This run uses the IHP SG13G2 PDK with a modified .lib file. The gates' delay, capacitance and power values were changed, so the results differ from those of the original IHP SG13G2. The other PDK files (.lef, .gds, wire RC) are unchanged.

===== config.mk =====
export PLATFORM = ihp-sg13g2
export DESIGN_NAME = ysyx_22040125_lsu
export DESIGN_NICKNAME = d
export VERILOG_FILES = /design/src/rtl/ysyx_22040125_lsu_pkg.sv /design/src/rtl/ysyx_22040125_lsu_align.sv /design/src/rtl/ysyx_22040125_lsu.sv
export SDC_FILE = /design/constraint.sdc
export NUM_CORES = 1
export LEC_CHECK = 0
export BUFFER_PORTS_ARGS = -buffer_cell sg13g2_buf_4
export CAP_MARGIN = 40
export CELL_PAD_IN_SITES_DETAIL_PLACEMENT = 1
export CELL_PAD_IN_SITES_GLOBAL_PLACEMENT = 2
export CORE_MARGIN = 24
export CORE_UTILIZATION = 38
export CTS_CLUSTER_DIAMETER = 150
export DETAILED_ROUTE_END_ITERATION = 12
export LIB_FILES = /design/modified/sg13g2_stdcell_typ_1p20V_25C.lib
export PLACE_DENSITY = 0.92
export SLEW_MARGIN = 5
export SYNTH_ARGS = -nofsm -noshare
export SYNTH_HDL_FRONTEND = slang
export SYNTH_SLANG_ARGS = --single-unit

===== constraint.sdc =====
create_clock -name clk -period 4.39 [get_ports clk]
set_input_delay 0 -clock clk [delete_from_list [all_inputs] [get_ports clk]]
set_output_delay 0 -clock clk [all_outputs]
set_load 0.02 [all_outputs]

===== src/rtl/ysyx_22040125_lsu_pkg.sv =====
// Shared definitions for the memory-stage load/store unit: funct3 size codes,
// FSM state encoding and the architectural reset PC.
package ysyx_22040125_lsu_pkg;

  localparam logic [63:0] RESET_PC = 64'h0000_0000_8000_0000;

  localparam logic [2:0] F3_B   = 3'b000;
  localparam logic [2:0] F3_H   = 3'b001;
  localparam logic [2:0] F3_W   = 3'b010;
  localparam logic [2:0] F3_D   = 3'b011;
  localparam logic [2:0] F3_BU  = 3'b100;
  localparam logic [2:0] F3_HU  = 3'b101;
  localparam logic [2:0] F3_WU  = 3'b110;
  localparam logic [2:0] F3_BAD = 3'b111;

  typedef enum logic [1:0] {
    IDLE = 2'd0,
    REQ  = 2'd1,
    WAIT = 2'd2
  } state_e;

endpackage


===== src/rtl/ysyx_22040125_lsu_align.sv =====
// Combinational lane logic: access-fault check and store lane placement for the
// incoming instruction, plus load lane extraction and extension for the response.
module ysyx_22040125_lsu_align
  import ysyx_22040125_lsu_pkg::*;
(
  input  logic [2:0]  req_off_i,
  input  logic [2:0]  req_funct3_i,
  input  logic        req_mem_rd_i,
  input  logic        req_mem_wr_i,
  input  logic [63:0] req_wdata_i,
  output logic        fault_o,
  output logic [63:0] wdata_o,
  output logic [7:0]  wstrb_o,
  input  logic [2:0]  rsp_off_i,
  input  logic [2:0]  rsp_funct3_i,
  input  logic [63:0] rdata_i,
  output logic [63:0] rdata_o
);

  logic        misaligned;
  logic [7:0]  strb_base;
  logic [63:0] rsp_shifted;

  // The low two funct3 bits encode access size for both signed and unsigned forms.
  always_comb begin
    misaligned = 1'b0;
    strb_base  = 8'h00;
    case (req_funct3_i[1:0])
      2'b00: begin
        misaligned = 1'b0;
        strb_base  = 8'h01;
      end
      2'b01: begin
        misaligned = req_off_i[0];
        strb_base  = 8'h03;
      end
      2'b10: begin
        misaligned = |req_off_i[1:0];
        strb_base  = 8'h0F;
      end
      default: begin
        misaligned = |req_off_i;
        strb_base  = 8'hFF;
      end
    endcase
  end

  always_comb begin
    fault_o = (req_mem_rd_i || req_mem_wr_i) &&
              (misaligned || (req_funct3_i == F3_BAD) || (req_mem_rd_i && req_mem_wr_i));
    wstrb_o = strb_base << req_off_i;
    wdata_o = req_wdata_i << {req_off_i, 3'b000};
  end

  always_comb begin
    rsp_shifted = rdata_i >> {rsp_off_i, 3'b000};
    case (rsp_funct3_i)
      F3_B:    rdata_o = {{56{rsp_shifted[7]}}, rsp_shifted[7:0]};
      F3_H:    rdata_o = {{48{rsp_shifted[15]}}, rsp_shifted[15:0]};
      F3_W:    rdata_o = {{32{rsp_shifted[31]}}, rsp_shifted[31:0]};
      F3_BU:   rdata_o = {56'd0, rsp_shifted[7:0]};
      F3_HU:   rdata_o = {48'd0, rsp_shifted[15:0]};
      F3_WU:   rdata_o = {32'd0, rsp_shifted[31:0]};
      default: rdata_o = rsp_shifted;
    endcase
  end

endmodule


===== src/rtl/ysyx_22040125_lsu.sv =====
// Memory-stage load/store unit: accepts one instruction at a time, runs aligned
// accesses on a req/gnt/rvalid bus and registers a single-cycle result pulse.
module ysyx_22040125_lsu
  import ysyx_22040125_lsu_pkg::*;
(
  input  logic        clk,
  input  logic        rst,
  input  logic        in_valid,
  output logic        in_ready,
  input  logic [63:0] in_pc,
  input  logic [4:0]  in_rd,
  input  logic [63:0] in_alu,
  input  logic [63:0] in_wdata,
  input  logic [2:0]  in_funct3,
  input  logic        in_mem_rd,
  input  logic        in_mem_wr,
  input  logic        in_reg_we,
  output logic        dbus_req,
  output logic        dbus_we,
  output logic [63:0] dbus_addr,
  output logic [63:0] dbus_wdata,
  output logic [7:0]  dbus_wstrb,
  input  logic        dbus_gnt,
  input  logic        dbus_rvalid,
  input  logic [63:0] dbus_rdata,
  output logic        out_valid,
  output logic [63:0] out_pc,
  output logic [4:0]  out_rd,
  output logic [63:0] out_data,
  output logic        out_reg_we,
  output logic        out_err
);

  state_e      state_q, state_d;

  logic [63:0] pc_q, pc_d;
  logic [4:0]  rd_q, rd_d;
  logic [2:0]  off_q, off_d;
  logic [2:0]  funct3_q, funct3_d;
  logic        is_store_q, is_store_d;
  logic        reg_we_q, reg_we_d;

  logic        bus_we_q, bus_we_d;
  logic [63:0] bus_addr_q, bus_addr_d;
  logic [63:0] bus_wdata_q, bus_wdata_d;
  logic [7:0]  bus_wstrb_q, bus_wstrb_d;

  logic        out_valid_q, out_valid_d;
  logic [63:0] out_pc_q, out_pc_d;
  logic [4:0]  out_rd_q, out_rd_d;
  logic [63:0] out_data_q, out_data_d;
  logic        out_reg_we_q, out_reg_we_d;
  logic        out_err_q, out_err_d;

  logic        accept;
  logic        is_mem;
  logic        fault;
  logic        done;
  logic [63:0] lane_wdata;
  logic [7:0]  lane_wstrb;
  logic [63:0] load_data;

  ysyx_22040125_lsu_align u_align (
    .req_off_i    (in_alu[2:0]),
    .req_funct3_i (in_funct3),
    .req_mem_rd_i (in_mem_rd),
    .req_mem_wr_i (in_mem_wr),
    .req_wdata_i  (in_wdata),
    .fault_o      (fault),
    .wdata_o      (lane_wdata),
    .wstrb_o      (lane_wstrb),
    .rsp_off_i    (off_q),
    .rsp_funct3_i (funct3_q),
    .rdata_i      (dbus_rdata),
    .rdata_o      (load_data)
  );

  assign in_ready = rst && (state_q == IDLE);
  assign accept   = in_valid && in_ready;
  assign is_mem   = in_mem_rd || in_mem_wr;
  // Responses only count while a request is actually outstanding.
  assign done     = ((state_q == REQ) && dbus_gnt && dbus_rvalid) ||
                    ((state_q == WAIT) && dbus_rvalid);

  always_comb begin
    state_d      = state_q;
    pc_d         = pc_q;
    rd_d         = rd_q;
    off_d        = off_q;
    funct3_d     = funct3_q;
    is_store_d   = is_store_q;
    reg_we_d     = reg_we_q;
    bus_we_d     = bus_we_q;
    bus_addr_d   = bus_addr_q;
    bus_wdata_d  = bus_wdata_q;
    bus_wstrb_d  = bus_wstrb_q;
    out_valid_d  = 1'b0;
    out_pc_d     = out_pc_q;
    out_rd_d     = out_rd_q;
    out_data_d   = out_data_q;
    out_reg_we_d = out_reg_we_q;
    out_err_d    = out_err_q;

    case (state_q)
      IDLE: begin
        if (accept) begin
          if (!is_mem || fault) begin
            out_valid_d  = 1'b1;
            out_pc_d     = in_pc;
            out_rd_d     = in_rd;
            out_data_d   = in_alu;
            out_reg_we_d = !fault && in_reg_we && (in_rd != 5'd0);
            out_err_d    = fault;
          end else begin
            state_d     = REQ;
            pc_d        = in_pc;
            rd_d        = in_rd;
            off_d       = in_alu[2:0];
            funct3_d    = in_funct3;
            is_store_d  = in_mem_wr;
            reg_we_d    = in_reg_we;
            bus_we_d    = in_mem_wr;
            bus_addr_d  = {in_alu[63:3], 3'b000};
            bus_wdata_d = lane_wdata;
            bus_wstrb_d = lane_wstrb;
          end
        end
      end
      REQ: begin
        if (dbus_gnt) begin
          state_d = dbus_rvalid ? IDLE : WAIT;
        end
      end
      WAIT: begin
        if (dbus_rvalid) begin
          state_d = IDLE;
        end
      end
      default: state_d = IDLE;
    endcase

    if (done) begin
      out_valid_d  = 1'b1;
      out_pc_d     = pc_q;
      out_rd_d     = rd_q;
      out_data_d   = is_store_q ? 64'd0 : load_data;
      out_reg_we_d = !is_store_q && reg_we_q && (rd_q != 5'd0);
      out_err_d    = 1'b0;
    end
  end

  always_ff @(posedge clk) begin
    if (!rst) begin
      state_q      <= IDLE;
      pc_q         <= 64'd0;
      rd_q         <= 5'd0;
      off_q        <= 3'd0;
      funct3_q     <= 3'd0;
      is_store_q   <= 1'b0;
      reg_we_q     <= 1'b0;
      bus_we_q     <= 1'b0;
      bus_addr_q   <= 64'd0;
      bus_wdata_q  <= 64'd0;
      bus_wstrb_q  <= 8'd0;
      out_valid_q  <= 1'b0;
      out_pc_q     <= RESET_PC;
      out_rd_q     <= 5'd0;
      out_data_q   <= 64'd0;
      out_reg_we_q <= 1'b0;
      out_err_q    <= 1'b0;
    end else begin
      state_q      <= state_d;
      pc_q         <= pc_d;
      rd_q         <= rd_d;
      off_q        <= off_d;
      funct3_q     <= funct3_d;
      is_store_q   <= is_store_d;
      reg_we_q     <= reg_we_d;
      bus_we_q     <= bus_we_d;
      bus_addr_q   <= bus_addr_d;
      bus_wdata_q  <= bus_wdata_d;
      bus_wstrb_q  <= bus_wstrb_d;
      out_valid_q  <= out_valid_d;
      out_pc_q     <= out_pc_d;
      out_rd_q     <= out_rd_d;
      out_data_q   <= out_data_d;
      out_reg_we_q <= out_reg_we_d;
      out_err_q    <= out_err_d;
    end
  end

  assign dbus_req   = (state_q == REQ);
  assign dbus_we    = bus_we_q;
  assign dbus_addr  = bus_addr_q;
  assign dbus_wdata = bus_wdata_q;
  assign dbus_wstrb = bus_wstrb_q;

  assign out_valid  = out_valid_q;
  assign out_pc     = out_pc_q;
  assign out_rd     = out_rd_q;
  assign out_data   = out_data_q;
  assign out_reg_we = out_reg_we_q;
  assign out_err    = out_err_q;

endmodule

===== ihp-sg13g2_excerpts/config.mk =====
# Excerpt of ihp-sg13g2/config.mk
# The design's config.mk overrides what is set with ?=.
export DONT_USE_CELLS += \
sg13g2_lgcp_1 \
sg13g2_sighold \
sg13g2_slgcp_1 \
sg13g2_dfrbp_2
export IO_PLACER_V ?= Metal2
export IO_PLACER_H ?= Metal3
export CORE_MARGIN ?= 17.5
export PLACE_DENSITY ?= 0.65
export MIN_ROUTING_LAYER    ?= Metal2
export MAX_ROUTING_LAYER    ?= Metal5

===== ihp-sg13g2_excerpts/tech.lef =====
# Excerpt of ihp-sg13g2/lef/sg13g2_tech.lef
LAYER Metal2
  TYPE ROUTING ;
  DIRECTION VERTICAL ;
  PITCH 0.48 ;
  WIDTH 0.20 ;
END Metal2
LAYER Metal3
  TYPE ROUTING ;
  DIRECTION HORIZONTAL ;
  PITCH 0.42 ;
  WIDTH 0.20 ;
END Metal3
LAYER Metal4
  TYPE ROUTING ;
  DIRECTION VERTICAL ;
  PITCH 0.48 ;
  WIDTH 0.20 ;
END Metal4
LAYER Metal5
  TYPE ROUTING ;
  DIRECTION HORIZONTAL ;
  PITCH 0.42 ;
  WIDTH 0.20 ;
END Metal5
# Excerpt of ihp-sg13g2/lef/sg13g2_stdcell.lef
SITE CoreSite
  CLASS CORE ;
  SIZE 0.48 BY 3.78 ;
END CoreSite

===== ihp-sg13g2_excerpts/setRC.tcl =====
# Excerpt of ihp-sg13g2/setRC.tcl
# Resistance in kohm and capacitance in pF, per um of wire. Final timing uses extracted values instead.
set_layer_rc -layer Metal2 -resistance 2.53519E-03 -capacitance 1.69121E-04
set_layer_rc -layer Metal3 -resistance 1.54329E-03 -capacitance 1.82832E-04
set_layer_rc -layer Metal4 -resistance 6.31424E-04 -capacitance 1.66454E-04
set_layer_rc -layer Metal5 -resistance 6.84051E-04 -capacitance 8.57431E-05
set_wire_rc -signal -resistance 2.07259E-03 -capacitance 1.73072E-04
set_wire_rc -clock -resistance 2.48603E-03 -capacitance 1.44812E-04

===== ihp-sg13g2_excerpts/modified/cells.lib =====
/* modified .lib (not the original values) */
/* Excerpt of the modified library that the flow read. It holds, for a selection of cell families,
   the type with the most total area after synthesis of the first run. Some cells of the worst setup
   path after layout of the first run are included. Delay tables are given for some arcs of that
   path, cut to the rows and columns near its slews and loads. Where several tables fit an arc's
   edges, the slowest sets its delay; tables that set no delay on this path are left out. Further
   tables are examples, with their first few index points only. Other cells, attributes and tables
   are omitted. */
/* /design/modified/sg13g2_stdcell_typ_1p20V_25C.lib (modified) */
library (sg13g2_stdcell_typ_1p20V_25C) {
  delay_model : table_lookup;
  capacitive_load_unit (1,pf);
  leakage_power_unit : "1pW";
  time_unit : "1ns";
  voltage_unit : "1V";
  nom_voltage : 1.2;
  power_lut_template (POWER_7x7ds1) {
    variable_1 : input_transition_time;
    variable_2 : total_output_net_capacitance;
  }
  lu_table_template (TIMING_DELAY_7x7ds1) {
    variable_1 : input_net_transition;
    variable_2 : total_output_net_capacitance;
  }
  power_lut_template (passive_POWER_7x1ds1) {
    variable_1 : input_transition_time;
  }
  cell (sg13g2_a21oi_1) {
    area : 9.072;
    cell_leakage_power : 273.6;
    pin (Y) {
      direction : "output";
      function : "!((A1*A2)+B1)";
      internal_power () {
        related_pin : "B1";
        rise_power (POWER_7x7ds1) {
          index_1 ("0.0186, 0.0966");
          index_2 ("0.001, 0.0234, 0.039");
          values ( \
            "0.00295441, 0.00354387, 0.00348949", \
            "0.0028761, 0.00321601, 0.00327929" \
          );
        }
      }
    }
    pin (A1) {
      direction : "input";
      capacitance : 0.00313448;
    }
    pin (A2) {
      direction : "input";
      capacitance : 0.00317147;
    }
    pin (B1) {
      direction : "input";
      capacitance : 0.00299342;
    }
  }
  cell (sg13g2_a221oi_1) {
    area : 14.5152;
    pin (Y) {
      direction : "output";
      function : "!((A1*A2)+(B1*B2)+C1)";
      timing () {
        related_pin : "B2";
        timing_sense : negative_unate;
        timing_type : combinational;
        when : "(A1 * !A2 * B1 * !C1)";
        cell_fall (TIMING_DELAY_7x7ds1) {
          index_1 ("0.174, 0.3294");
          index_2 ("0.001, 0.0234");
          values ( \
            "0.20085, 0.429452", \
            "0.258748, 0.537466" \
          );
        }
      }
    }
    pin (A1) {
      direction : "input";
      capacitance : 0.00308521;
    }
    pin (A2) {
      direction : "input";
      capacitance : 0.00312257;
    }
    pin (B1) {
      direction : "input";
      capacitance : 0.00304151;
    }
    pin (B2) {
      direction : "input";
      capacitance : 0.00314141;
    }
    pin (C1) {
      direction : "input";
      capacitance : 0.00297014;
    }
  }
  cell (sg13g2_and2_1) {
    area : 9.072;
    cell_leakage_power : 249.074;
    pin (X) {
      direction : "output";
      function : "(A*B)";
      timing () {
        related_pin : "A";
        timing_sense : positive_unate;
        timing_type : combinational;
        cell_rise (TIMING_DELAY_7x7ds1) {
          index_1 ("0.0186, 0.0966");
          index_2 ("0.001, 0.0234");
          values ( \
            "0.133921, 0.272866", \
            "0.198944, 0.339855" \
          );
        }
      }
    }
    pin (A) {
      direction : "input";
      capacitance : 0.00221203;
    }
    pin (B) {
      direction : "input";
      capacitance : 0.00220642;
    }
  }
  cell (sg13g2_buf_1) {
    area : 7.2576;
    cell_leakage_power : 286.824;
    pin (X) {
      direction : "output";
      function : "A";
      timing () {
        related_pin : "A";
        timing_sense : positive_unate;
        timing_type : combinational;
        cell_rise (TIMING_DELAY_7x7ds1) {
          index_1 ("0.0186, 0.0966, 0.174, 0.3294");
          index_2 ("0.0234, 0.039, 0.0648");
          values ( \
            "0.177585, 0.244692, 0.355461", \
            "0.229811, 0.297027, 0.407623", \
            "0.263, 0.330088, 0.44087", \
            "0.312164, 0.379126, 0.489407" \
          );
        }
      }
    }
    pin (A) {
      direction : "input";
      capacitance : 0.00278397;
    }
  }
  cell (sg13g2_dfrbpq_1) {
    area : 48.9888;
    cell_leakage_power : 668.776;
    pin (Q) {
      direction : "output";
      function : "IQ";
      timing () {
        related_pin : "CLK";
        timing_sense : non_unate;
        timing_type : rising_edge;
        cell_rise (TIMING_DELAY_7x7ds1) {
          index_1 ("0.0186, 0.0966, 0.174");
          index_2 ("0.0234, 0.039");
          values ( \
            "0.356705, 0.426444", \
            "0.41812, 0.488046", \
            "0.459253, 0.52916" \
          );
        }
      }
    }
    pin (CLK) {
      direction : "input";
      capacitance : 0.0034621;
      internal_power () {
        rise_power (passive_POWER_7x1ds1) {
          index_1 ("0.0186, 0.0966, 0.174");
          values ( \
            "0.00994212, 0.00959445, 0.00961821" \
          );
        }
      }
    }
    pin (D) {
      direction : "input";
      capacitance : 0.00177452;
    }
    pin (RESET_B) {
      direction : "input";
      capacitance : 0.00635832;
    }
    ff (IQ,IQN) {
      clear : "RESET_B'";
      clocked_on : "CLK";
      next_state : "D";
    }
  }
  cell (sg13g2_inv_1) {
    area : 5.4432;
    cell_leakage_power : 115.926;
    pin (Y) {
      direction : "output";
      function : "!(A)";
      timing () {
        related_pin : "A";
        timing_sense : negative_unate;
        timing_type : combinational;
        cell_rise (TIMING_DELAY_7x7ds1) {
          index_1 ("0.0186, 0.0966");
          index_2 ("0.001, 0.0234, 0.039");
          values ( \
            "0.0390729, 0.161304, 0.24346", \
            "0.0756835, 0.24202, 0.32745" \
          );
        }
      }
    }
    pin (A) {
      direction : "input";
      capacitance : 0.00312552;
    }
  }
  cell (sg13g2_mux2_1) {
    area : 18.144;
    cell_leakage_power : 509.922;
    pin (X) {
      direction : "output";
      function : "(!S*A0)+(S*A1)";
    }
    pin (A0) {
      direction : "input";
      capacitance : 0.00311422;
    }
    pin (A1) {
      direction : "input";
      capacitance : 0.00323076;
    }
    pin (S) {
      direction : "input";
      capacitance : 0.00565635;
    }
  }
  cell (sg13g2_mux4_1) {
    area : 38.1024;
    pin (X) {
      direction : "output";
      function : "(A0*(!S0*!S1))+(A1*(S0*!S1))+(A2*(!S0*S1))+(A3*(S0*S1))";
      timing () {
        related_pin : "A2";
        timing_sense : positive_unate;
        timing_type : combinational;
        cell_fall (TIMING_DELAY_7x7ds1) {
          index_1 ("0.0186, 0.0966, 0.174, 0.3294");
          index_2 ("0.001, 0.0234, 0.039");
          values ( \
            "0.191969, 0.283554, 0.328285", \
            "0.228067, 0.319665, 0.364895", \
            "0.256665, 0.348493, 0.393854", \
            "0.303642, 0.398435, 0.444441" \
          );
        }
      }
    }
    pin (A0) {
      direction : "input";
      capacitance : 0.00311629;
    }
    pin (A1) {
      direction : "input";
      capacitance : 0.00309091;
    }
    pin (A2) {
      direction : "input";
      capacitance : 0.00311478;
    }
    pin (A3) {
      direction : "input";
      capacitance : 0.00318395;
    }
    pin (S0) {
      direction : "input";
      capacitance : 0.00923863;
    }
    pin (S1) {
      direction : "input";
      capacitance : 0.00562022;
    }
  }
  cell (sg13g2_nand2_1) {
    area : 7.2576;
    cell_leakage_power : 130.805;
    pin (Y) {
      direction : "output";
      function : "!(A*B)";
      internal_power () {
        related_pin : "B";
        rise_power (POWER_7x7ds1) {
          index_1 ("0.0186, 0.0966");
          index_2 ("0.001, 0.0234");
          values ( \
            "0.00149616, 0.00160932", \
            "0.00137915, 0.00150491" \
          );
        }
      }
    }
    pin (A) {
      direction : "input";
      capacitance : 0.00337654;
    }
    pin (B) {
      direction : "input";
      capacitance : 0.0034844;
    }
  }
  cell (sg13g2_nand2b_1) {
    area : 9.072;
    pin (Y) {
      direction : "output";
      function : "!(!A_N*B)";
      timing () {
        related_pin : "B";
        timing_sense : negative_unate;
        timing_type : combinational;
        cell_fall (TIMING_DELAY_7x7ds1) {
          index_1 ("0.3294, 0.6408");
          index_2 ("0.039, 0.0648");
          values ( \
            "0.450199, 0.608961", \
            "0.584267, 0.767324" \
          );
        }
      }
    }
    pin (A_N) {
      direction : "input";
      capacitance : 0.00262335;
    }
    pin (B) {
      direction : "input";
      capacitance : 0.00353968;
    }
  }
  cell (sg13g2_nor2_1) {
    area : 7.2576;
    cell_leakage_power : 197.358;
    pin (Y) {
      direction : "output";
      function : "!(A+B)";
    }
    pin (A) {
      direction : "input";
      capacitance : 0.00285824;
    }
    pin (B) {
      direction : "input";
      capacitance : 0.00274392;
    }
  }
  cell (sg13g2_nor2_2) {
    area : 10.8864;
    pin (Y) {
      direction : "output";
      function : "!(A+B)";
      timing () {
        related_pin : "B";
        timing_sense : negative_unate;
        timing_type : combinational;
        cell_rise (TIMING_DELAY_7x7ds1) {
          index_1 ("0.3294, 0.6408, 1.263");
          index_2 ("0.0234, 0.039");
          values ( \
            "0.221397, 0.288022", \
            "0.287842, 0.374678", \
            "0.374188, 0.490896" \
          );
        }
      }
    }
    pin (A) {
      direction : "input";
      capacitance : 0.00545512;
    }
    pin (B) {
      direction : "input";
      capacitance : 0.00526806;
    }
  }
  cell (sg13g2_o21ai_1) {
    area : 9.072;
    cell_leakage_power : 234.284;
    pin (Y) {
      direction : "output";
      function : "!((A1+A2)*B1)";
      timing () {
        related_pin : "A1";
        timing_sense : negative_unate;
        timing_type : combinational;
        cell_rise (TIMING_DELAY_7x7ds1) {
          index_1 ("0.0186, 0.0966");
          index_2 ("0.001, 0.0234, 0.039");
          values ( \
            "0.0775361, 0.259407, 0.383941", \
            "0.110604, 0.296997, 0.42186" \
          );
        }
      }
    }
    pin (A1) {
      direction : "input";
      capacitance : 0.00414701;
    }
    pin (A2) {
      direction : "input";
      capacitance : 0.00410894;
    }
    pin (B1) {
      direction : "input";
      capacitance : 0.00394784;
    }
  }
  cell (sg13g2_or2_1) {
    area : 9.072;
    cell_leakage_power : 249.322;
    pin (X) {
      direction : "output";
      function : "(A+B)";
      timing () {
        related_pin : "A";
        timing_sense : positive_unate;
        timing_type : combinational;
        cell_rise (TIMING_DELAY_7x7ds1) {
          index_1 ("0.0186, 0.0966");
          index_2 ("0.001, 0.0234");
          values ( \
            "0.0704584, 0.152926", \
            "0.116913, 0.200035" \
          );
        }
      }
    }
    pin (A) {
      direction : "input";
      capacitance : 0.00281437;
    }
    pin (B) {
      direction : "input";
      capacitance : 0.00261872;
    }
  }
  cell (sg13g2_tiehi) {
    area : 7.2576;
    cell_leakage_power : 103.358;
    pin (L_HI) {
      direction : "output";
      function : "1";
    }
  }
  cell (sg13g2_xnor2_1) {
    area : 14.5152;
    cell_leakage_power : 407.063;
    pin (Y) {
      direction : "output";
      function : "!(A^B)";
      timing () {
        related_pin : "A";
        timing_sense : non_unate;
        timing_type : combinational;
        cell_rise (TIMING_DELAY_7x7ds1) {
          index_1 ("0.0186, 0.0966, 0.174");
          index_2 ("0.001, 0.0234, 0.039");
          values ( \
            "0.0625555, 0.214377, 0.317799", \
            "0.0942285, 0.25137, 0.355211", \
            "0.113904, 0.283322, 0.388059" \
          );
        }
      }
    }
    pin (A) {
      direction : "input";
      capacitance : 0.00702724;
    }
    pin (B) {
      direction : "input";
      capacitance : 0.00636039;
    }
  }
}

(results with the modified .lib)
After elaboration in Yosys (flattened, before gate mapping) --
Index checks and enable logic that the tools add are counted.
Word-level totals: output and inout port bits 275, logic and storage cells 99, input port bits 272, register bits after elaboration 348
Cells by class: reduce and logical (&&, ||, !) cells 34, bitwise gates (word level) 2, mux-type cells 30, equal/unequal tests 14, shift operators 3
Operator list (number):
- 2-to-1 mux 64 bit | 9
- case mux 64 bit (6 select lines) | 1
- left shift 64 x 6 -> 64 bit | 1
- >> shifter 64 x 6 -> 64 bit | 1
- case mux 8 bit (3 select lines) | 1
- 2-to-1 mux 5 bit | 4
- equality test 3 bit, second input constant | 4
- logical AND 1 bit | 11
- 2-to-1 mux 2 bit | 5
- nonzero test 5 bit | 2
- AND reduction 3 bit | 3
- 2-to-1 mux 1 bit | 8
- left shift 8 x 3 -> 8 bit | 1
- != test 2 bit, second input constant | 3
- case mux 2 bit (3 select lines) | 1
- nonzero test 2 bit | 3
- logical OR 1 bit | 5
- equality test 2 x 1 -> 1 bit, second input constant | 2
- equality test 2 bit, second input constant | 2
- zero test 2 bit | 2
- AND reduction 4 bit | 1
- OR reduction 2 bit | 2
- equality test 3 x 1 -> 1 bit, second input constant | 1
- equality test 3 x 2 -> 1 bit, second input constant | 1
- other kinds (6) | 9

Depth between registers and ports, before layout --
Gate-level depths: netlist of the first run.
depth in word-level cells 12, depth in mapped cells 12, mapped depth without buffers 6

Hierarchy --
A second synthesis of the first run with hierarchy kept.
Second synthesis, totals: cell total of the unflattened synthesis 2091, area, all modules 35122.0 um^2
By module, submodules not included:
- ysyx_22040125_lsu | times used 1, sequential area each 17048.1 um^2, area an instance 27933.1 um^2, cells an instance 1539
- ysyx_22040125_lsu_align | times used 1, sequential area each 0.0 um^2, area an instance 7188.9 um^2, cells an instance 552

Least setup slack after synthesis of the first run --
No wires, ideal clock.
path kind register -> register, from reg off_q[1], to reg out_data_q[47] (netlist: out_data[47]), setup time 0.257 ns, arrival 2.060 ns, path slack 2.073 ns, cell stages (with the launch flop) 11, clock period less this slack 2.317 ns, data required time 4.133 ns, path buffers 4, cells stage by stage dfrbpq_1 > buf_2 > mux2_1 > mux4_1 > a22oi_1 > nand2b_1 > buf_4 > nor2_2 > buf_8 > buf_16 > a221oi_1
On the way: cells in the longest elaborated chain, start to end 4
RTL lines:
- from (decl) | RTL line ysyx_22040125_lsu.sv:38 | logic [2:0] off_q, off_d;
- from (signal assigned) | RTL line ysyx_22040125_lsu.sv:157 | off_q <= 3'd0;
- from (signal assigned) | RTL line ysyx_22040125_lsu.sv:175 | off_q <= off_d;
- >> shifter 64 x 6 -> 64 bit | RTL line ysyx_22040125_lsu_align.sv:56 | rsp_shifted = rdata_i >> {rsp_off_i, 3'b000};
- case mux 64 bit (6 select lines) | RTL line ysyx_22040125_lsu_align.sv:57 | case (rsp_funct3_i)
- 2-to-1 mux 64 bit | RTL line ysyx_22040125_lsu.sv:146 | out_data_d = is_store_q ? 64'd0 : load_data;
- 2-to-1 mux 64 bit | RTL line ysyx_22040125_lsu.sv:142 | if (done) begin
- to (signal assigned) | RTL line ysyx_22040125_lsu.sv:186 | out_data_q <= out_data_d;
- to (decl) | RTL line ysyx_22040125_lsu.sv:51 | logic [63:0] out_data_q, out_data_d;
Every way passes these cells. A chain may end at the register's enable or synchronous reset.

Final worst setup path of the first run --
from reg off_q[1], to reg out_data_q[42] (netlist: out_data[42])
Same word-level chain as after synthesis.

Use of the excerpt's cells after synthesis of the first run --
Instances and area:
- dfrbpq_1 | number 348, area of all instances 17048.1 um^2
- nand2_1 | number 373, area of all instances 2707.1 um^2
- a21oi_1 | number 268, area of all instances 2431.3 um^2
- mux2_1 | number 132, area of all instances 2395.0 um^2
- mux4_1 | number 58, area of all instances 2209.9 um^2
- nor2_1 | number 241, area of all instances 1749.1 um^2
- o21ai_1 | number 114, area of all instances 1034.2 um^2
- buf_1 | number 114, area of all instances 827.4 um^2
- a221oi_1 | number 48, area of all instances 696.7 um^2
- and2_1 | number 55, area of all instances 499.0 um^2
- nand2b_1 | number 8, area of all instances 72.6 um^2
- inv_1 | number 10, area of all instances 54.4 um^2
- or2_1 | number 3, area of all instances 27.2 um^2
- nor2_2 | number 2, area of all instances 21.8 um^2
- xnor2_1 | number 1, area of all instances 14.5 um^2
- tiehi | number 1, area of all instances 7.3 um^2
- types not in the excerpt (19) | number 365, area of all instances 3807.2 um^2
- total | number 2141, area of all instances 35602.7 um^2

Slew, load and delay along the final worst setup path of the first run --
Extracted parasitics: loads include the wires, and delays are computed at the effective capacitance, not at the whole load.
Launch: path kind register -> register, launch clock arrival 0.5160 ns
Arc by arc:
- dfrbpq_1 | arc CLK->Q, edge in and out rise->rise, input wire delay 0.0000 ns, input transition 0.0487 ns, output load 0.0366 pF, cell delay 0.4393 ns
- buf_1 | arc A->X, edge in and out rise->rise, input wire delay 0.0005 ns, input transition 0.2472 ns, output load 0.0530 pF, cell delay 0.4128 ns
- mux2_1 | arc S->X, edge in and out rise->fall, input wire delay 0.0011 ns, input transition 0.3403 ns, output load 0.0217 pF, cell delay 0.3234 ns
- mux4_1 | arc A2->X, edge in and out fall->fall, input wire delay 0.0003 ns, input transition 0.1046 ns, output load 0.0153 pF, cell delay 0.2893 ns
- a22oi_1 | arc A1->Y, edge in and out fall->rise, input wire delay 0.0002 ns, input transition 0.0912 ns, output load 0.0179 pF, cell delay 0.3656 ns
- nand2b_1 | arc B->Y, edge in and out rise->fall, input wire delay 0.0001 ns, input transition 0.3790 ns, output load 0.0466 pF, cell delay 0.5189 ns
- nor2_2 | arc B->Y, edge in and out fall->rise, input wire delay 0.0012 ns, input transition 0.4229 ns, output load 0.0343 pF, cell delay 0.2919 ns
- buf_1 | arc A->X, edge in and out rise->rise, input wire delay 0.0006 ns, input transition 0.2444 ns, output load 0.0251 pF, cell delay 0.2923 ns
- buf_1 | arc A->X, edge in and out rise->rise, input wire delay 0.0004 ns, input transition 0.1686 ns, output load 0.0449 pF, cell delay 0.3528 ns
- a221oi_1 | arc B2->Y, edge in and out rise->fall, input wire delay 0.0004 ns, input transition 0.2897 ns, output load 0.0055 pF, cell delay 0.2972 ns
At the end point: arrival 4.1039 ns, data required time 4.6230 ns, path slack 0.5192 ns

(results with the modified .lib)
==> flow_summary_export.csv, run 1 <==
group,metric,value,unit
status,outcome,"finished, final reports clean",
global_routing,gr-usage-all-layers,0.125,
drt,drt_iter0_markers,1178,
global_routing,grt_overflow,0,
timing,final.hold.worst_slack,0.0567,ns
yosys,synth_cells,2141,
die,die_w,354,microns
yosys,synth_ff_type,"sg13g2_dfrbpq_1",
timing,period_needed,3.87,ns
setup_path,cp-start-kind,"flip-flop",
timing,drv_slew,0,
clock_network,clkLatencyLatePin,0.51,ns
timing,summed_negative_setup_slack_over_all_endpoints,0,ns
yosys,ys_seq_area_frac,0.479,
cells_and_area,drive_above_1_share,0.187,
timing,grt_setup_unrepaired,"false",
cells_and_area,layout.cells.non_filler,3312,
die,initial_core_util,0.385,
yosys,synth.top_cell.area_share,0.479,
cells_and_area,mostFrequentLayoutCells,"546 x sg13g2_buf_4, 373 x sg13g2_nand2_1, 348 x sg13g2_dfrbpq_1, 348 x sg13g2_tiehi, 272 x sg13g2_buf_1",
setup_path,path_buf_inv,3,
pwr,vdd.ir_drop.worst,0.00563,V
clock_network,clk_pin_slew_worst_paths,0.05,ns
setup_path,timing.critical_path.cells,"buf_1 -> mux2_1 -> mux4_1 -> a22oi_1 -> nand2b_1 -> nor2_2 -> buf_1 -> buf_1 -> a221oi_1",
global_routing,antenna_found_initial,0,
yosys,syn_area,0.0356,sq mm
timing,slew-limit-headroom,0.713,
hold_path,min_path_type,"in -> reg",
clock_network,clock-root-buffer,"sg13g2_buf_16",
pwr,power_leakage,5010,nW
placement,final_weighted_congestion_in_routability_driven_placement,0.637,
setup_path,critPathCaptureType,"flip-flop",
timing,finalHoldViolCount,0,
yosys,post_synth.cell_area_avg,16.6,sq um
die,core_region_area,0.0925,sq mm
cells_and_area,layout_nets,3581,
clock_network,htree_levels,3,
drt,detail_route.vias_per_cell,5.96,
setup_path,cp_top_family,"buffers and inverters",
global_routing,via_count_of_the_first_global_routing_pass,21600,
drt,number_of_remaining_drc_errors,0,
clock_network,numClockSinks,348,
yosys,synth_seq_cells,348,
setup_path,worst_ep_required_time,4.62,ns
die,dieArea,0.125,sq mm
drt,postRouteWirelength,124000,microns
die,die_height,354,microns
clock_network,cts_max_path_buffers,3,
yosys,synth.largest_area_cell,"sg13g2_dfrbpq_1",
setup_path,critPathSlowestCell,"sg13g2_nand2b_1",
setup_path,worst-setup-path-type,"reg -> reg",
pwr,power-per-cell-area,170,mW/mm^2
setup_path,critical_path.startpoint,"off_q[1]",
timing,skew,0.0113,ns
clock_network,cts_buffers,53,
timing,post-route-period-util,0.882,
setup_path,dominant_cell_type_by_count_on_the_critical_path,"sg13g2_buf_1",
placement,dp_hpwl,100000,microns
clock_network,cts_tree,"built",
timing,maxClockFrequency,258,MHz
die,num_tap_cells,0,
global_routing,grt_first_pass_wirelength,178000,microns
setup_path,crit_arrival,4.10,ns
yosys,synth_warnings,1,
placement,dp_cells,3103,
setup_path,critical_path.reg2reg.startpoint,"off_q[1]",
cells_and_area,flow.area_growth_from_synthesis,43.6,%
drt,postRouteAntennaNets,0,
setup_path,maximum_single_stage_delay_on_the_critical_path,0.52,ns
drt,detail_route.wl_per_cell,37.3,microns
clock_network,cts.repair.resized,0,
timing,final_setup_fails,0,
yosys,synthTopCellsByArea,"sg13g2_dfrbpq_1 48%, sg13g2_nand2_1 7.6%, sg13g2_a21oi_1 6.8%",
setup_path,worst-path-max-fanout,8,
hold_path,min-delay-start,"rst",
drt,dr.pass1.iters,5,
cells_and_area,antenna-diode-count,0,
placement,port_buffers,543,
yosys,synth.distinct_cells,35,
cells_and_area,leading_cell_type_in_the_layout_fill_and_taps_excluded,"sg13g2_buf_4",
drt,total_number_of_vias,19700,
global_routing,grt_max_degree,9,
die,top_level_ports,547,
die,std_cell_rows,80,
timing,pins_over_their_fanout_limit,0,
cells_and_area,fillers,6052,
run,maxCapViolations,0,
timing,timing_worst_slew_pin_value,0.721,ns
==> Yosys cell counts (all sizes together) (12+ instances only) <==
cell    instances
a21oi         272
o21ai         114
mux4           58
nor2b          23
nor3          143
mux2          132
a22oi          33
nor2          243
a221oi         48
dfrbpq        348
nor4           12
buf           213
nand2         373
and2           56
nand3          34
==> timing repair <==
action / in CTS / in global routing
hold endpoints to repair: 258 / 0
hold buffers: 151 / 0
endpoints found under the setup margin: 0 / 0
setup buffers: 0 / 0
==> flip-flops by register name, indices dropped and copies added (netlist names) <==
register    flops
dbus_wdata     64
out_data       64
out_pc         64
pc_q           64
dbus_addr      61
dbus_wstrb      8
out_rd          5
rd_q            5
funct3_q        3
off_q           3
state_q         2
dbus_we         1
out_err         1
out_reg_we      1
out_valid       1
reg_we_q        1
==> worst reg2reg max path: cells and delay by family, from the launching register on <==
family / cells / stage delay (ns)
mux: 2 / 0.61
flops: 1 / 0.44
simple gates: 2 / 0.81
compound gates: 2 / 0.67
buf+inv: 3 / 1.05
==> area by class of cell <==
class,instances,area (sq um),share of cell area
clock buffers,57,2590,0.0506
multi-input cells,1568,16400,0.321
clock inverters,1,10.9,0.000213
tie cells,351,2550,0.0498
inverters,10,54.4,0.00106
flip-flops and latches,348,17000,0.333
repair buffers,977,12500,0.244
==> kinds of logic (layout without fill, tap and decap cells) <==
group                     count (synthesis)  in the layout  share of synthesized area
muxes                                   190            190                      0.129
and+or+nand+nor                         908            908                      0.202
other                                     2            351                   0.000408
DFF                                     348            348                      0.479
AOI/OAI and AO/OA                       468            468                      0.129
xor gates and xnor gates                  2              2                   0.000815
buffers and inverters                   223           1045                     0.0595
==> where the power goes <==
group          total [W]  internal [W]  switching (W)
clock            0.00344       0.00225        0.00118
sequential       0.00406       0.00400      0.0000650
combinational    0.00117      0.000569       0.000602
==> routing by layer <==
metal	wire length, microns	GRT usage
Metal4	2320	0.00160
Metal3	64200	0.234
Metal5	77	0
Metal2	57000	0.268
==> metrics by stage <==
step	power, W	util	worst slack [ns]	area [sq um]
after global routing	0.00890	0.553	0.374	51100
after CTS	0.00866	0.553	0.666	51100
final	0.00867	0.553	0.519	51100
after detailed placement	0.00515	0.498	0.709	46100
after floorplan	0.00461	-	2.07	38100
after global placement	0.00513	0.498	0.909	46100
==> path summary, 6_finish.rpt <==
kind	endpoint	slack, ns	cells after the start
hold / removal	out_reg_we	0.06	4
setup reg to reg	out_data[42]	0.52	9
hold reg to reg	out_pc[40]	0.48	2
setup / recovery	out_data[42]	0.52	9
No activity file was read; power rests on OpenSTA's default activity.
==> run 2: changes to the inputs <==
--- a/config.mk
+++ b/config.mk
@@ -13,6 +13,7 @@
 export CORE_UTILIZATION = 38
 export CTS_CLUSTER_DIAMETER = 150
 export DETAILED_ROUTE_END_ITERATION = 12
+export GPL_TIMING_DRIVEN = 0
 export LIB_FILES = /design/modified/sg13g2_stdcell_typ_1p20V_25C.lib
 export PLACE_DENSITY = 0.92
 export SLEW_MARGIN = 5
(results with the modified .lib)
==> flow_summary_export.csv, run 2 (synthesis results as in run 1) <==
group,metric,value,unit
status,outcome,"finished, final reports clean",
global_routing,via_count_of_the_first_global_routing_pass,22100,
setup_path,maximum_single_stage_delay_on_the_critical_path,0.49,ns
die,top_level_ports,547,
drt,metal4_wirelength,5420,microns
cells_and_area,mostFrequentLayoutCells,"554 x sg13g2_buf_4, 373 x sg13g2_nand2_1, 348 x sg13g2_dfrbpq_1, 348 x sg13g2_tiehi, 294 x sg13g2_buf_1",
cells_and_area,layout.cells.non_filler,3417,
global_routing,antenna_found_initial,3,
pwr,power.share.combinational,0.144,
timing,grt_setup_unrepaired,"false",
timing,layout_setup_ws,0.128,ns
die,num_tap_cells,0,
cells_and_area,drive_above_1_share,0.206,
pwr,power_leakage,4900,nW
die,die_height,354,microns
hold_path,min-delay-start,"dbus_rdata[61]",
pwr,cell_internal_pwr,0.00686,W
drt,dr.pass1.iters,5,
setup_path,path_buf_inv,8,
run,maxCapViolations,0,
clock_network,clock-root-buffer,"sg13g2_buf_16",
setup_path,critPathSlowestCell,"sg13g2_buf_1",
placement,dp_cells,3210,
setup_path,critical_path.startpoint,"off_q[1]",
timing,slew-limit-headroom,0.668,
timing,final.hold.worst_slack,0.0738,ns
timing,finalHoldViolCount,0,
pwr,share_clk_of_total_power,0.393,
clock_network,post-cts-setup-buffer-count,0,
timing,final_setup_fails,0,
setup_path,worst_ep_required_time,4.66,ns
clock_network,cts_max_path_buffers,3,
die,initial_core_util,0.385,
placement,final_weighted_congestion_in_routability_driven_placement,0.638,
clock_network,cts_tree,"built",
setup_path,worst-path-max-fanout,8,
cells_and_area,leading_cell_type_in_the_layout_fill_and_taps_excluded,"sg13g2_buf_4",
setup_path,cp_top_family,"buffers and inverters",
clock_network,numClockSinks,348,
pwr,netSwitchingFraction,0.218,
global_routing,gr-usage-all-layers,0.145,
setup_path,timing.critical_path.cells,"buf_2 -> buf_1 -> buf_2 -> buf_1 -> buf_2 -> buf_1 -> buf_2 -> buf_1 -> mux4_1 -> nand2_1 -> a21oi_1 -> nor3_1 -> nor4_1",
timing,maxClockFrequency,235,MHz
die,die_w,354,microns
global_routing,grt_max_degree,9,
placement,pre_cts_ws,-0.260,ns
timing,period_needed,4.26,ns
setup_path,worst-setup-path-type,"reg -> reg",
die,dieArea,0.125,sq mm
die,std_cell_rows,80,
setup_path,crit_arrival,4.53,ns
drt,postRouteAntennaNets,0,
pwr,p_seq_frac,0.462,
drt,drt_iter0_markers,1456,
drt,postRouteWirelength,143000,microns
timing,post-route-period-util,0.971,
setup_path,cp-start-kind,"flip-flop",
placement,dp_hpwl,117000,microns
cells_and_area,finalInstanceArea,0.0523,sq mm
placement,port_buffers,536,
clock_network,cts_buffers,53,
timing,pins_over_their_fanout_limit,0,
drt,detail_route.vias_per_cell,6.08,
drt,wl_metal3,72800,microns
global_routing,grt_overflow,0,
global_routing,grt_first_pass_wirelength,200000,microns
setup_path,critical_path.reg2reg.startpoint,"off_q[1]",
clock_network,clkLatencyLatePin,0.52,ns
clock_network,htree_levels,3,
cells_and_area,layout_nets,3685,
cells_and_area,antenna-diode-count,0,
setup_path,critPathCaptureType,"flip-flop",
timing,skew,0.0140,ns
pwr,vdd.ir_drop.worst,0.00724,V
die,core_region_area,0.0925,sq mm
drt,total_number_of_vias,20800,
cells_and_area,flow.area_growth_from_synthesis,46.8,%
setup_path,worst-r2r-setup-slack,0.13,ns
clock_network,clk_pin_slew_worst_paths,0.05,ns
timing,timing_worst_slew_pin_value,0.832,ns
timing,drv_slew,0,
pwr,power-per-cell-area,168,mW/mm^2
drt,number_of_remaining_drc_errors,0,
placement,placedInstanceArea,0.0473,sq mm
drt,detail_route.wl_per_cell,41.8,microns
drt,routedLengthmetal2,64100,microns
hold_path,min_path_type,"in -> reg",
pwr,total_switching_power,0.00191,W
cells_and_area,final_util,0.565,
==> run 2: changes by cell type in the layout (fill, tap and decap cells not counted), sizes merged <==
cell | before | now
buf | 883 | 990
dlygate4sd3 | 151 | 148
inv | 11 | 12
==> run 2: worst register-to-register path: cells and delay by family, from the launching register on <==
kind | cells | stage delay (ns)
multiplexers | 1 | 0.23
flip-flops | 1 | 0.29
AND/OR/NAND/NOR | 3 | 0.39
AO/OA/AOI/OAI | 1 | 0.35
buffers and inverters | 8 | 2.74
==> run 2: layout make-up <==
type / count / area (sq um)
fillers: 6103 / 40200
repair buffers: 868 / 11500
tie cells: 351 / 2550
multi-input cells: 1568 / 16400
flip-flops and latches: 348 / 17000
clock inverters: 2 / 14.5
plain buffers: 213 / 2060
clock buffers: 57 / 2590
inverters: 10 / 54.4
==> run 2: stage by stage <==
step	setup TNS [ns]	power, W
floorplan	0	0.00461
global placement	0	0.00516
detailed placement	-6.20	0.00524
CTS	0	0.00876
global route	0	0.00899
finish	0	0.00878
==> run 2: layer usage <==
metal   share of wire  global-route usage  up-vias
Metal5         0.0042             0.00132        -
Metal3           0.51               0.263      665
Metal2           0.45               0.314    10000
Metal1              -                   -    10000
Metal4          0.038             0.00558       36
==> run 2: power groups by stage <==
stage | Clock [W] | Sequential (W) | Combinational (W)
after floorplan | 0 | 0.00415 | 0.000455
after global placement | 0 | 0.00410 | 0.00106
after global routing | 0.00358 | 0.00407 | 0.00134
after detailed placement | 0 | 0.00411 | 0.00113
final | 0.00345 | 0.00406 | 0.00127
after CTS | 0.00346 | 0.00406 | 0.00124
==> run 2: what timing repair did <==
action,CTS,global route
hold endpoints to repair,262,0
resized for setup,2,2
hold buffers,148,0
setup endpoints to repair,5,7
==> run 2: final timing paths <==
kind,cells past startpoint,endpoint
min reg2reg,2,out_pc[45]
max reg2reg,13,out_data[24]
max,13,out_data[24]
min,5,out_data[29]
==> run 3: changes to the inputs <==
--- a/config.mk
+++ b/config.mk
@@ -5,17 +5,18 @@
 export SDC_FILE = /design/constraint.sdc
 export NUM_CORES = 1
 export LEC_CHECK = 0
+export ABC_AREA = 1
 export BUFFER_PORTS_ARGS = -buffer_cell sg13g2_buf_4
 export CAP_MARGIN = 40
 export CELL_PAD_IN_SITES_DETAIL_PLACEMENT = 1
 export CELL_PAD_IN_SITES_GLOBAL_PLACEMENT = 2
 export CORE_MARGIN = 24
-export CORE_UTILIZATION = 38
+export CORE_UTILIZATION = 37
 export CTS_CLUSTER_DIAMETER = 150
 export DETAILED_ROUTE_END_ITERATION = 12
 export GPL_TIMING_DRIVEN = 0
 export LIB_FILES = /design/modified/sg13g2_stdcell_typ_1p20V_25C.lib
-export PLACE_DENSITY = 0.92
+export PLACE_DENSITY = 0.93
 export SLEW_MARGIN = 5
 export SYNTH_ARGS = -nofsm -noshare
 export SYNTH_HDL_FRONTEND = slang
(results with the modified .lib)
==> flow_summary_export.csv, run 3 <==
group,metric,value,unit
timing,maxClockFrequency,254,MHz
cells_and_area,drive_above_1_share,0.185,
timing,grt_setup_unrepaired,"false",
clock_network,clock-root-buffer,"sg13g2_buf_16",
setup_path,cp_top_family,"buffers and inverters",
global_routing,gr-usage-all-layers,0.142,
yosys,synth_cells,2852,
setup_path,path_buf_inv,10,
setup_path,cp-start-kind,"primary input",
drt,number_of_remaining_drc_errors,0,
pwr,power-per-cell-area,162,mW/mm^2
global_routing,grt_max_degree,9,
yosys,synthTopCellsByCount,"777 x sg13g2_nor2_1, 585 x sg13g2_nor3_1, 367 x sg13g2_nor2b_1",
die,initial_core_util,0.374,
die,num_tap_cells,0,
hold_path,min_path_type,"in -> reg",
die,die_w,372,microns
cells_and_area,final_util,0.541,
setup_path,worst-r2r-setup-slack,0.66,ns
drt,total_number_of_vias,24300,
setup_path,maximum_single_stage_delay_on_the_critical_path,0.86,ns
timing,post-route-period-util,0.898,
die,top_level_ports,547,
timing,period_needed,3.94,ns
cells_and_area,mostFrequentLayoutCells,"777 x sg13g2_nor2_1, 585 x sg13g2_nor3_1, 559 x sg13g2_buf_4",
timing,summed_negative_setup_slack_over_all_endpoints,0,ns
clock_network,htree_levels,3,
clock_network,clkLatencyLatePin,0.53,ns
yosys,post_synth.cell_area_avg,13.6,sq um
pwr,vdd.ir_drop.worst,0.00385,V
yosys,synthTopCellsByArea,"sg13g2_dfrbpq_1 44%, sg13g2_nor2_1 14%, sg13g2_nor3_1 14%",
timing,slew-limit-headroom,0.569,
yosys,synth_seq_cells,348,
cells_and_area,antenna-diode-count,0,
yosys,synth.top_cell.area_share,0.438,
die,std_cell_rows,85,
timing,final_setup_fails,0,
drt,drt_iter0_markers,1536,
drt,dr.pass1.iters,5,
clock_network,cts_tree,"built",
die,dieArea,0.139,sq mm
run,maxCapViolations,0,
setup_path,crit_arrival,4.23,ns
die,core_region_area,0.104,sq mm
drt,detail_route.wl_per_cell,36.8,microns
timing,pins_over_their_fanout_limit,0,
clock_network,cts.repair.resized,0,
setup_path,critPathSlowestCell,"sg13g2_buf_1",
status,outcome,"finished, final reports clean",
yosys,synth.largest_area_cell,"sg13g2_dfrbpq_1",
yosys,yosysMostFrequentCell,"sg13g2_nor2_1",
global_routing,grt_overflow,0,
cells_and_area,flow.area_growth_from_synthesis,44.8,%
setup_path,worst-path-max-fanout,8,
die,die_height,372,microns
setup_path,timing.critical_path.cells,"dlygate4sd3_1 -> buf_4 -> inv_1 -> buf_2 -> nor3_2 -> nand2_1 -> nand2b_2 -> buf_4 -> inv_8 -> buf_8 -> buf_1 -> buf_8 -> buf_1 -> nor2_1 -> nor3_1",
drt,postRouteAntennaNets,0,
cells_and_area,layout_nets,4476,
yosys,syn_area,0.0389,sq mm
timing,timing_worst_slew_pin_value,1.08,ns
clock_network,numClockSinks,348,
setup_path,critPathCaptureType,"flip-flop",
timing,skew,0.00991,ns
placement,final_weighted_congestion_in_routability_driven_placement,0.628,
cells_and_area,leading_cell_type_in_the_layout_fill_and_taps_excluded,"sg13g2_nor2_1",
setup_path,worst-setup-path-type,"in -> reg",
timing,drv_slew,0,
global_routing,via_count_of_the_first_global_routing_pass,25200,
yosys,synth.distinct_cells,32,
clock_network,cts_buffers,53,
drt,detail_route.vias_per_cell,5.77,
clock_network,cts_max_path_buffers,3,
setup_path,worst_ep_required_time,4.68,ns
timing,finalHoldViolCount,0,
pwr,power_leakage,5690,nW
global_routing,grt_first_pass_wirelength,217000,microns
yosys,synth_ff_type,"sg13g2_dfrbpq_1",
global_routing,antenna_found_initial,0,
placement,dp_hpwl,127000,microns
yosys,synth_warnings,1,
clock_network,clk_pin_slew_worst_paths,0.04,ns
yosys,ys_seq_area_frac,0.438,
placement,port_buffers,539,
drt,postRouteWirelength,155000,microns
-- run 3: final timing paths --
check	start	depth (start not counted)	endpoint
worst min-delay path	in_wdata[63]	7	dbus_wdata[63]
worst max register to register	state_q[1]	11	dbus_addr[37]
worst max-delay path	rst	15	dbus_addr[37]
worst min register to register	pc_q[41]	2	pc_q[41]
-- run 3: cells by family (layout without fill, tap and decap cells) --
family | after synthesis | count (layout) | share of synthesized area
flops | 348 | 348 | 0.438
mux | 6 | 6 | 0.00280
simple gates | 1953 | 1953 | 0.418
compound gates | 239 | 239 | 0.0562
buf+inv | 304 | 1310 | 0.0844
other cells | 2 | 351 | 0.000373
-- run 3: area by class of cell --
cell class,instances,area (sq um)
tie,351,2550
buffer,258,2990
sequential,348,17000
fill,7360,47700
inverter,46,298
clock buffer,57,2590
clock inverter,1,10.9
multi-input combinational,2198,18600
timing repair buffer,948,12300
-- run 3: power breakdown --
part / switching, W / internal [W]
Sequential: 0.0000693 / 0.00404
Clock: 0.00120 / 0.00225
Combinational: 0.000792 / 0.000761
Total: 0.00206 / 0.00706
-- run 3: per-layer routing --
metal / up-vias / wire (microns) / GRT usage
Metal1: 12000 / - / -
Metal2: 11600 / 76300 / 0.338
Metal3: 695 / 72400 / 0.238
Metal4: 17 / 5810 / 0.00125
Metal5: - / 132 / 0
-- run 3: tightest hold or removal path, cell delays in order --
cell            delay [ns]
sg13g2_buf_4          0.09
sg13g2_nand2_1        0.06
sg13g2_o21ai_1        0.06
sg13g2_nor2_1         0.06
sg13g2_nor3_1         0.06
sg13g2_nor3_1         0.14
sg13g2_nor3_1         0.06
-- run 3: metrics by stage --
stage	instances	power [W]	cell area (sq um)	hold WS, ns	setup WS, ns
4_1_cts	4207	0.00909	56400	0.00739	0.495
2_1_floorplan	3201	0.00484	41400	0.118	2.50
6_report	4207	0.00912	56400	0.0712	0.448
3_3_place_gp	3740	0.00548	49300	0.261	1.87
5_1_grt	4207	0.00936	56400	0.0318	0.259
3_5_place_dp	3983	0.00556	51100	0.267	0.520
-- run 3: repair_timing --
item,CTS,global route
setup buffers,0,0
hold endpoints to repair,296,0
hold buffers,166,0
